[src/rtl/movegen_scheduler.sv]
// movegen_scheduler: walks squares 0..63 for the side to move, dispatches the
// piece-move generator once per own piece and turns its candidate targets into
// a flat (from, to) move stream with a saturating move count.
package movegen_pkg;
   typedef enum logic [2:0] {
      EMPTY  = 3'd0,
      PAWN   = 3'd1,
      KNIGHT = 3'd2,
      BISHOP = 3'd3,
      ROOK   = 3'd4,
      QUEEN  = 3'd5,
      KING   = 3'd6
   } piece_t;

   typedef enum logic {
      WHITE = 1'b0,
      BLACK = 1'b1
   } color_t;

   typedef struct packed {
      color_t color;
      piece_t piece;
   } fullpiece_t;
endpackage

module movegen_scheduler
   import movegen_pkg::*;
#(
   parameter int TIMEOUT = 64,
   parameter int COUNT_W = 8
) (
   input  logic               clk,
   input  logic               reset,
   input  logic               start,
   input  color_t             side,
   input  fullpiece_t [63:0]  board,
   output logic               busy,
   output logic               done,
   output logic               error,
   output logic [COUNT_W-1:0] move_count,
   output logic               move_valid,
   output logic [5:0]         move_from,
   output logic [5:0]         move_to,
   output logic               gen_req,
   output logic [5:0]         gen_from,
   output piece_t             gen_piece,
   input  logic               gen_ack,
   input  logic               gen_valid,
   input  logic [5:0]         gen_position
);

   localparam int TMO_W = $clog2(TIMEOUT);

   typedef enum logic [2:0] {
      IDLE    = 3'd0,
      SCAN    = 3'd1,
      REQ     = 3'd2,
      RELEASE = 3'd3,
      DONE    = 3'd4
   } state_t;

   state_t             state_q, state_d;
   logic [5:0]         sq_q, sq_d;
   color_t             side_q, side_d;
   logic [5:0]         gen_from_q, gen_from_d;
   piece_t             gen_piece_q, gen_piece_d;
   logic [TMO_W-1:0]   tmo_q, tmo_d;
   logic               error_q, error_d;
   logic [COUNT_W-1:0] move_count_q, move_count_d;
   logic               move_valid_q, move_valid_d;
   logic [5:0]         move_from_q, move_from_d;
   logic [5:0]         move_to_q, move_to_d;

   fullpiece_t cur_sq;
   logic       own_piece;
   logic       last_sq;
   logic       tmo_expired;

   assign cur_sq      = board[sq_q];
   assign own_piece   = (cur_sq.piece != EMPTY) && (cur_sq.color == side_q);
   assign last_sq     = (sq_q == 6'd63);
   // An ack in the final allowed cycle is honoured rather than treated as a timeout
   assign tmo_expired = (tmo_q == TMO_W'(TIMEOUT - 1)) && !gen_ack;

   // State register
   always_ff @(posedge clk) begin
      if (reset) begin
         state_q <= IDLE;
      end else begin
         state_q <= state_d;
      end
   end

   // Next-state logic: one square per SCAN cycle, 4-phase handshake in REQ/RELEASE
   always_comb begin
      state_d = state_q;
      case (state_q)
         IDLE:    if (start) state_d = SCAN;
         SCAN: begin
            if (own_piece)    state_d = REQ;
            else if (last_sq) state_d = DONE;
         end
         REQ:     if (gen_ack || tmo_expired) state_d = RELEASE;
         RELEASE: if (!gen_ack) state_d = last_sq ? DONE : SCAN;
         DONE:    state_d = IDLE;
         default: state_d = IDLE;
      endcase
   end

   // Output decode: handshake and status strobes follow the state directly
   always_comb begin
      busy    = 1'b0;
      done    = 1'b0;
      gen_req = 1'b0;
      case (state_q)
         SCAN, RELEASE: busy = 1'b1;
         REQ: begin
            busy    = 1'b1;
            gen_req = 1'b1;
         end
         DONE:    done = 1'b1;
         default: ;
      endcase
   end

   // Datapath next values: square walk, dispatch capture, move tagging, timeout
   always_comb begin
      sq_d         = sq_q;
      side_d       = side_q;
      gen_from_d   = gen_from_q;
      gen_piece_d  = gen_piece_q;
      tmo_d        = tmo_q;
      error_d      = error_q;
      move_count_d = move_count_q;
      move_valid_d = 1'b0;
      move_from_d  = move_from_q;
      move_to_d    = move_to_q;
      case (state_q)
         IDLE: begin
            if (start) begin
               side_d       = side;
               sq_d         = 6'd0;
               move_count_d = '0;
               error_d      = 1'b0;
            end
         end
         SCAN: begin
            if (own_piece) begin
               gen_from_d  = sq_q;
               gen_piece_d = cur_sq.piece;
               tmo_d       = '0;
            end else if (!last_sq) begin
               sq_d = sq_q + 6'd1;
            end
         end
         REQ: begin
            if (gen_valid) begin
               move_valid_d = 1'b1;
               move_from_d  = gen_from_q;
               move_to_d    = gen_position;
               if (move_count_q != {COUNT_W{1'b1}}) begin
                  move_count_d = move_count_q + COUNT_W'(1);
               end
            end
            if (!gen_ack) begin
               if (tmo_expired) error_d = 1'b1;
               else             tmo_d   = tmo_q + TMO_W'(1);
            end
         end
         RELEASE: begin
            if (!gen_ack && !last_sq) sq_d = sq_q + 6'd1;
         end
         default: ;
      endcase
   end

   // Datapath registers
   always_ff @(posedge clk) begin
      if (reset) begin
         sq_q         <= 6'd0;
         side_q       <= WHITE;
         gen_from_q   <= 6'd0;
         gen_piece_q  <= EMPTY;
         tmo_q        <= '0;
         error_q      <= 1'b0;
         move_count_q <= '0;
         move_valid_q <= 1'b0;
         move_from_q  <= 6'd0;
         move_to_q    <= 6'd0;
      end else begin
         sq_q         <= sq_d;
         side_q       <= side_d;
         gen_from_q   <= gen_from_d;
         gen_piece_q  <= gen_piece_d;
         tmo_q        <= tmo_d;
         error_q      <= error_d;
         move_count_q <= move_count_d;
         move_valid_q <= move_valid_d;
         move_from_q  <= move_from_d;
         move_to_q    <= move_to_d;
      end
   end

   assign error      = error_q;
   assign move_count = move_count_q;
   assign move_valid = move_valid_q;
   assign move_from  = move_from_q;
   assign move_to    = move_to_q;
   assign gen_from   = gen_from_q;
   assign gen_piece  = gen_piece_q;

endmodule

[config.mk]
export PLATFORM = asap7
export DESIGN_NAME = movegen_scheduler
export DESIGN_NICKNAME = d
export VERILOG_FILES = /design/src/rtl/movegen_scheduler.sv
export SDC_FILE = /design/constraint.sdc
export NUM_CORES = 1
export LEC_CHECK = 0
export BUFFER_PORTS_ARGS = -buffer_cell BUFx3_ASAP7_75t_R
export CORE_UTILIZATION = 50
export CORNER = BC
export CTS_CLUSTER_SIZE = 24
export DETAILED_ROUTE_END_ITERATION = 12
export PLACE_DENSITY_LB_ADDON = 0.15
export SLEW_MARGIN = 20
export SYNTH_ARGS = -nofsm -noshare
export SYNTH_HDL_FRONTEND = slang
export SYNTH_SLANG_ARGS = --single-unit
[constraint.sdc]
# times in ps, capacitances in fF
create_clock -name clk -period 410 [get_ports clk]
set_input_delay 20.5 -clock clk [delete_from_list [all_inputs] [get_ports clk]]
set_output_delay 20.5 -clock clk [all_outputs]
set_load 2 [all_outputs]
==> metrics.cfg, run 1 <==
[synthesis]
syn-num-nets = 1043
synthTopCellsByCount = INVx1, OA211x2, NAND2x1
ys_ff_latch = 47
synth_area_sq_um = 81.2
ys_async_sr_fraction_pct = 0
synth_top_area_cell = DFFHQNx1
yosys.area.top_type_share_pct = 16.9
yosysMostFrequentCell = INVx1
synth_area_leaders = DFFHQNx1, OA211x2, NAND2x1
synth_cell_types = 32
dominantRegCellSynth = DFFHQNx1
syn_avg_cell_area_sq_um = 0.105
ys_seq_area_share_pct = 16.9
syn_inst = 775
yosys_warnings = 1

[route]
wl_per_cell_microns = 2.22
drc = 0
routed-via-count = 8190
vias_per_cell = 7.22
totalWireLength_microns = 2520
drt_iter0_markers = 239
antenna_left = 0
drt-pass1-iter-count = 4

[floorplan]
initial_core_util_pct = 51.5
die_h_microns = 14.7
rows = 46
die_w_microns = 14.7
core_area_sq_um = 158
floorplan.die_area_sq_um = 217
ios = 302

[critical_path]
worstPathCellList = BUFx6f > AND2x2 > AO21x1 > OA221x2 > AOI221x1 > NOR3x1 > OR4x1 > OAI21x1 > OR2x2 > AND4x1 > OA211x2
crit_buf_inv = 1
end_kind = register
worstPathMaxFanout = 100
arrival_ps = 438
critical-path-top-delay-family = simple AND/OR/NAND/NOR gates
required_ps = 447
startpoint_type = register
path_class = register to register
slowest_delay_ps = 60
crit_slowest_cell = DFFHQNx3

[clock_network]
cts_setup_buffers = 0
clk_pin_slew_worst_paths_ps = 21
htreeDepth = 2
clock_tree.root_cell = BUFx4
tritoncts = built
cts_buffers = 5
clk_latency_ps = 44
cts_resized = 0
cts_sinks = 47
clk_path_buf_depth = 2

[place]
place_ws_ps = 38.0
io_buffers = 301
hpwlAfterDp_microns = 2070
place_area_sq_um = 106
gp_congestion = 0.596

[timing]
grt_setup_unrepaired = no
timing.fmax_mhz = 2500
tightest_slew_ps = 189
fin_setup_tns_ps = 0
finalHoldViolCount = 0
skew_ps = 3.28
timing.final.crit_share_pct = 97.6
setup-violations-final = 0
slew_headroom_pct = 41.0
period_needed_ps = 400
slew_violations = 0
fin_ws_ps = 9.76

[pwr]
leakagePower_uw = 0.0736
p_seq_share_pct = 26.4
p_switching_uw = 284
p_clk_share_pct = 16.3
power.density_nw_per_um2 = 7320
internal_power_uw = 507
ir_drop_v = 0.00217
swShare_pct = 36.0
p_comb_share_pct = 57.3

[grt]
grt_pass1_vias = 7682
overflow = 0
grt_max_degree = 101
track_usage_pct = 13.7
grt_pass1_wl_microns = 3740

[run]
cap_violations = 0

[final_layout]
area_growth_pct = 33.0
diodes = 0
nets = 1310
n_fill_cell = 947
fin_area_sq_um = 108
drive_above_1_share_pct = 51.8

[min_path]
hp-class = input pin to register

[status]
status = completed

-- kinds of logic (layout without fill, tap and decap cells) --
family | after synthesis | count (layout) | share of synthesized area [%]
AOI/OAI and AO/OA | 283 | 283 | 41.9
and+or+nand+nor | 245 | 245 | 27.1
buffers and inverters | 200 | 468 | 14.1
DFF | 47 | 47 | 16.9
-- flip-flops by register name (all words and copies together) (netlist names), 3 cells and up --
name,cells
move_from,6
tmo_q,6
sq_q,6
move_count,8
move_to,6
gen_piece,3
gen_from,6
state_q,3
-- worst min-delay path, cell delays in order --
cell and delay, ps:
BUFx2 10, BUFx3 21, AOI21x1 8
-- placed cells by master (no fill, tap or decap), types with 2 or more instances in the layout --
cell type  count
OAI22x1        2
OR5x1          2
AO221x1       11
OR3x1         20
AO32x1         7
BUFx4          5
OR2x2         25
OR4x1         13
OA21x2        11
OAI21x1       39
AOI21x1       11
OA211x2      114
BUFx6f         3
AOI211x1      18
NOR2x1        15
BUFx3        313
OA221x2       11
BUFx2         10
AND3x1         7
NAND2x1      110
INVx1        133
DFFHQNx1      46
AO21x1        56
AND2x2        41
AND4x1         9
-- what timing repair did --
action	in CTS	in global routing
hold buffers	9	0
setup endpoints to repair	0	0
endpoints found under the hold margin	14	0
-- worst paths after layout --
path                               from  slack (ps)  cells after the start          to
worst max-delay path            sq_q[0]          10                     11     sq_q[5]
worst min-delay path              reset           4                      3  state_q[1]
worst max register to register  sq_q[0]          10                     11     sq_q[5]
worst min register to register    error          38                      1       error
-- per-layer routing --
metal | up-vias | global-route usage (%) | routed length, microns
M7 | - | 0 | 0
M6 | 0 | 0 | 0
M3 | 652 | 25.4 | 1090
M2 | 4119 | 28.3 | 814
M4 | 196 | 6.84 | 366
M1 | 3223 | - | -
M5 | 0 | 6.89 | 246
-- per-stage QoR --
step                      instances  hold WS [ps]  utilization (%)  total power [uW]
after global placement         1118          36.3             67.4               661
after floorplan                 775          27.2                -               557
final                          1135          4.31             68.6               791
after CTS                      1135          3.72             68.6               788
after detailed placement       1118          38.1             67.4               663
after global routing           1135          4.34             68.6               813
-- power by group through the flow --
stage	sequential, uW	clock (uW)	combinational, uW
after detailed placement	216	0	447
final	209	129	453
after CTS	209	129	450
after global routing	210	134	470
after floorplan	210	0	347
after global placement	216	0	444
-- layout make-up --
cell class | count | area, sq um | area share, %
well taps | 92 | 2.68 | 2.48
inverters | 135 | 5.96 | 5.52
flip-flops and latches | 47 | 13.7 | 12.7
clock buffers | 7 | 1.02 | 0.945
clock inverters | 1 | 0.117 | 0.108
repair buffers | 325 | 28.5 | 26.4
multi-input cells | 528 | 56.1 | 51.9
Power figures use the tool's default switching activity.
==> run 2, diff against run 1 <==
--- a/config.mk
+++ b/config.mk
@@ -5,11 +5,12 @@
 export SDC_FILE = /design/constraint.sdc
 export NUM_CORES = 1
 export LEC_CHECK = 0
-export BUFFER_PORTS_ARGS = -buffer_cell BUFx3_ASAP7_75t_R
+export BUFFER_PORTS_ARGS = -buffer_cell BUFx4_ASAP7_75t_R
 export CORE_UTILIZATION = 50
 export CORNER = BC
 export CTS_CLUSTER_SIZE = 24
 export DETAILED_ROUTE_END_ITERATION = 12
+export HOLD_SLACK_MARGIN = 6.0
 export PLACE_DENSITY_LB_ADDON = 0.15
 export SLEW_MARGIN = 20
 export SYNTH_ARGS = -nofsm -noshare
==> run 2 against run 1 <==
Net effect: worst hold slack improved by 2.2 ps; non-clock buffer count stayed put; combinational power is 3% higher; fmax is 5.8% higher; count of clock-buffer cells in the layout shrank 1; register-to-register slack gained 22 ps; sequential share of layout area decreased by 0.46 points; critical endpoint unchanged.
==> metrics.cfg, run 2 (synthesis gave the netlist of run 1 again) <==
[timing]
fin_setup_tns_ps = 0  ; unchanged
slew_violations = 0  ; unchanged
tightest_slew_ps = 156  ; -32.7 ps
skew_ps = 2.79  ; -0.495 ps
timing.final.crit_share_pct = 92.2  ; -5.4 points
finalHoldViolCount = 0  ; unchanged
slew_headroom_pct = 51.2  ; +10 points
setup-violations-final = 0  ; unchanged
period_needed_ps = 378  ; -22.0 ps
timing.fmax_mhz = 2640  ; +5.8%
grt_setup_unrepaired = no

[route]
routed-via-count = 8054  ; -1.7%
m4WireLength_microns = 365  ; -0.27%
drt_iter0_markers = 227  ; -5.0%
dr_wl_m3_microns = 1060  ; -3.0%
antenna_left = 0  ; unchanged
wl_m2_microns = 784  ; -3.7%
vias_per_cell = 7.10  ; -1.7%
totalWireLength_microns = 2460  ; -2.2%
drc = 0  ; unchanged
wl_per_cell_microns = 2.17  ; -2.2%
drt-pass1-iter-count = 4  ; unchanged

[clock_network]
tritoncts = built
clk_pin_slew_worst_paths_ps = 21  ; about the same
cts_setup_buffers = 0  ; unchanged
cts_resized = 0  ; unchanged
clock_tree.root_cell = BUFx4
clk_path_buf_depth = 2  ; unchanged
htreeDepth = 2  ; unchanged
clk_latency_ps = 43  ; about the same
cts_buffers = 5  ; unchanged
cts_sinks = 47  ; unchanged

[final_layout]
area_growth_pct = 38.0
final_common_cell = BUFx4
largest_reg_flops = 8  ; unchanged
diodes = 0  ; unchanged
post-route-util_pct = 71.1  ; +2.6 points
fin_area_sq_um = 112  ; +3.8%
nets = 1310  ; unchanged
drive_above_1_share_pct = 51.8  ; unchanged
layout_common_cells = BUFx4, INVx1, OA211x2

[min_path]
hp-class = input pin to register

[critical_path]
crit_slowest_cell = DFFHQNx3
startpoint_type = register
slowest_delay_ps = 69  ; +9 ps
required_ps = 447  ; about the same
worstPathMaxFanout = 65  ; -35%
path_class = register to register
arrival_ps = 415  ; -22 ps
worstPathCellList = BUFx6f > AND2x2 > AO21x1 > OA221x2 > AOI221x1 > NOR3x1 > OR4x1 > OAI21x1 > OR2x2 > AND4x1 > OA211x2
end_kind = register

[floorplan]
rows = 46  ; unchanged
core_area_sq_um = 158  ; unchanged
ios = 302  ; unchanged
initial_core_util_pct = 51.5  ; unchanged
die_w_microns = 14.7  ; unchanged
die_h_microns = 14.7  ; unchanged
floorplan.die_area_sq_um = 217  ; unchanged

[pwr]
ir_drop_v = 0.00281  ; +29%
leakagePower_uw = 0.0762  ; +3.7%
power.density_nw_per_um2 = 6930  ; -5.4%

[run]
cap_violations = 0  ; unchanged

[grt]
grt_pass1_vias = 7654  ; -0.36%
grt_pass1_wl_microns = 3680  ; -1.6%
overflow = 0  ; unchanged
grt_max_degree = 66  ; -35%
track_usage_pct = 13.5  ; -0.23 points

[place]
io_buffers = 301  ; unchanged
hpwlAfterDp_microns = 2060  ; -0.14%
gp_congestion = 0.606  ; +1.7%
place_area_sq_um = 111  ; +4.1%

[status]
status = completed

==> run 2: cell count changes in the layout (fill, tap and decap cells not counted) <==
cell	delta
BUFx2	-1
BUFx24	-1
INVx3	+1
BUFx3	-301
BUFx4	+301
BUFx4f	+1
==> run 2: power breakdown <==
group	total (uW)	leakage (uW)	switching, uW	internal [uW]
sequential	211	0.00780	14.5	196
clock	101	0.000614	62.1	39.0
combinational	465	0.0678	206	259
==> run 2: timing repair <==
action                                  4_1_cts  5_1_grt
hold buffers                                  9        0
endpoints found under the hold margin        14        0
endpoints found under the setup margin        0        0
==> run 2: critical path, delay by kind of cell, from the launching register on <==
kind	cells	cell delay, ps
AOI/OAI and AO/OA	5	93
buffers and inverters	1	29
DFF	1	69
and+or+nand+nor	5	152
==> run 2: area by class of cell <==
cell class,count,area (sq um)
multi-input cells,528,56.1
inverters,135,5.96
clock buffers,6,0.627
clock inverters,2,0.190
repair buffers,325,32.9
flip-flops and latches,47,13.7
well taps,92,2.68
fillers,946,45.5
==> run 2: final timing paths <==
check             startpoint          to  slack (ps)  cells past startpoint
setup reg to reg     sq_q[0]     sq_q[5]          32                     11
hold / removal         reset  state_q[1]           7                      3
setup / recovery     sq_q[0]     sq_q[5]          32                     11
hold reg to reg        error       error          37                      1
==> run 2: metal layers <==
layer / up-vias / track usage [%] / part of all wire [%]
M1: 3223 / - / -
M2: 4011 / 27.2 / 32
M3: 631 / 24.5 / 43
M4: 189 / 7.56 / 15
M5: 0 / 7.30 / 10
M6: 0 / 0 / 0
M7: - / 0 / 0
==> run 2: through the flow <==
step,cells,total power (uW),hold slack [ps],setup slack (ps)
floorplan,775,557,27.2,105
global placement,1118,677,36.3,49.6
detailed placement,1118,679,36.7,46.5
CTS,1135,775,6.27,50.4
global route,1135,800,7.35,26.8
finish,1135,777,6.53,31.8
==> run 3, diff against run 2 <==
--- a/config.mk
+++ b/config.mk
@@ -6,7 +6,7 @@
 export NUM_CORES = 1
 export LEC_CHECK = 0
 export BUFFER_PORTS_ARGS = -buffer_cell BUFx4_ASAP7_75t_R
-export CORE_UTILIZATION = 50
+export CORE_UTILIZATION = 30
 export CORNER = BC
 export CTS_CLUSTER_SIZE = 24
 export DETAILED_ROUTE_END_ITERATION = 12
==> run 3 against run 2 <==
Net effect: core utilization decreased by 29 points; die area rose by 57%; combinational power up 2%; setup slack worse by 6.4 ps; non-clock buffer count increased by 2; sequential cell count is the same; cell count grew 2.6%; via count rose by 0.89%; global-route usage down 3.5 points; first-iteration DRC count decreased by 21%; critical path type unchanged; critical endpoint unchanged; largest power group unchanged.
==> metrics.cfg, run 3 (synthesis gave the netlist of run 1 again) <==
[clock_network]
clk_pin_slew_worst_paths_ps = 21  ; about the same
tritoncts = built
clk_path_buf_depth = 2  ; unchanged
cts_buffers = 5  ; unchanged
clk_latency_ps = 44  ; about the same
cts_setup_buffers = 0  ; unchanged
htreeDepth = 2  ; unchanged
cts_sinks = 47  ; unchanged
cts_resized = 0  ; unchanged
clock_tree.root_cell = BUFx4

[final_layout]
area_growth_pct = 39.3
largest_reg_flops = 8  ; unchanged
layout_common_cells = BUFx4, INVx1, OA211x2
drive_above_1_share_pct = 51.9  ; +0.092 points
diodes = 0  ; unchanged
post-route-util_pct = 42.6  ; -29 points
final_common_cell = BUFx4
nets = 1312  ; +0.15%

[critical_path]
worstPathMaxFanout = 75  ; +15%
required_ps = 448  ; about the same
path_class = register to register
arrival_ps = 423  ; +7 ps
startpoint_type = register
end_kind = register

[route]
drc = 0  ; unchanged
routed-via-count = 8126  ; +0.89%
m4WireLength_microns = 369  ; +1.1%
drt-pass1-iter-count = 3  ; -1
vias_per_cell = 6.98  ; -1.7%
dr_wl_m3_microns = 1150  ; +9.0%
totalWireLength_microns = 2900  ; +18%
wl_m2_microns = 1030  ; +32%
wl_per_cell_microns = 2.49  ; +15%
antenna_left = 0  ; unchanged
drt_iter0_markers = 179  ; -21%

[floorplan]
rows = 60  ; +30%
die_w_microns = 18.5  ; +25%
ios = 302  ; unchanged
floorplan.die_area_sq_um = 341  ; +57%
initial_core_util_pct = 30.5  ; -21 points
die_h_microns = 18.5  ; +25%
core_area_sq_um = 266  ; +69%

[status]
status = completed

[timing]
slew_violations = 0  ; unchanged
fin_setup_tns_ps = 0  ; unchanged
setup-violations-final = 0  ; unchanged
period_needed_ps = 385  ; +6.39 ps
timing.fmax_mhz = 2600  ; -1.7%
whs_ps = 7.22  ; +0.687 ps
fin_ws_ps = 25.4  ; -6.39 ps
skew_ps = 2.48  ; -0.309 ps
finalHoldViolCount = 0  ; unchanged
tightest_slew_ps = 156  ; -0.243 ps
slew_headroom_pct = 51.2  ; +0.076 points
grt_setup_unrepaired = no
timing.final.crit_share_pct = 93.8  ; +1.6 points

[place]
hpwlAfterDp_microns = 2410  ; +17%
place_ws_ps = 30.1  ; -16.3 ps
io_buffers = 301  ; unchanged
gp_congestion = 0.577  ; -4.9%

[min_path]
hp-class = input pin to register

[grt]
overflow = 0  ; unchanged
grt_max_degree = 76  ; +15%
grt_pass1_vias = 7664  ; +0.13%
grt_pass1_wl_microns = 4230  ; +15%
track_usage_pct = 9.94  ; -3.5 points

[pwr]
ir_drop_v = 0.00417  ; +49%
power.density_nw_per_um2 = 7020  ; +1.3%
leakagePower_uw = 0.0765  ; +0.39%

[run]
cap_violations = 0  ; unchanged

==> run 3: critical path: stages (launching register included) <==
cell and delay [ps]:
DFFHQNx3 65, BUFx6f 28, OR2x2 31, OA211x2 26, AOI211x1 11, OR4x1 15, AO33x2 24, AOI211x1 14
OAI21x1 25, OR2x2 47, AND4x1 30, OA211x2 19
==> run 3: metrics by stage <==
| stage | cells | total power (uW) | area, sq um |
|---|---|---|---|
| finish | 1165 | 794 | 113 |
| detailed placement | 1148 | 687 | 112 |
| CTS | 1165 | 798 | 113 |
| floorplan | 775 | 557 | 81.2 |
| global route | 1165 | 824 | 113 |
| global placement | 1148 | 687 | 112 |
==> run 3: cell type report <==
class | count | area [sq um]
Sequential cell | 47 | 13.7
Fill cell | 1507 | 153
Clock buffer | 7 | 0.860
Timing Repair Buffer | 327 | 33.0
Multi-Input combinational cell | 528 | 56.1
Clock inverter | 1 | 0.0729
Inverter | 135 | 5.96
Tap cell | 120 | 3.50
==> run 3: timing repair <==
action	4_1_cts	5_1_grt
hold buffers	9	0
endpoints found under the hold margin	14	0
setup endpoints to repair	0	0
==> run 3: per-layer routing <==
metal	up-vias	part of all wire, %	track usage [%]
M1	3227	-	-
M2	4084	36	20.8
M3	575	40	16.2
M4	240	13	5.79
M5	0	12	7.08
M6	0	0	0
M7	-	0	0
==> run 3: path summary, 6_finish.rpt <==
| kind | cells after the start | to | start | slack (ps) |
|---|---|---|---|---|
| max | 11 | sq_q[5] | sq_q[0] | 25 |
| min reg2reg | 1 | error | error | 38 |
| min | 3 | state_q[1] | reset | 7 |
| max reg2reg | 11 | sq_q[5] | sq_q[0] | 25 |
==> run 3: where the power goes <==
part | internal, uW | switching [uW] | total (uW) | leakage [uW]
sequential | 196 | 14.0 | 210 | 0.00780
clock | 53.0 | 59.8 | 113 | 0.000745
combinational | 260 | 212 | 472 | 0.0680
total | 509 | 285 | 794 | 0.0765
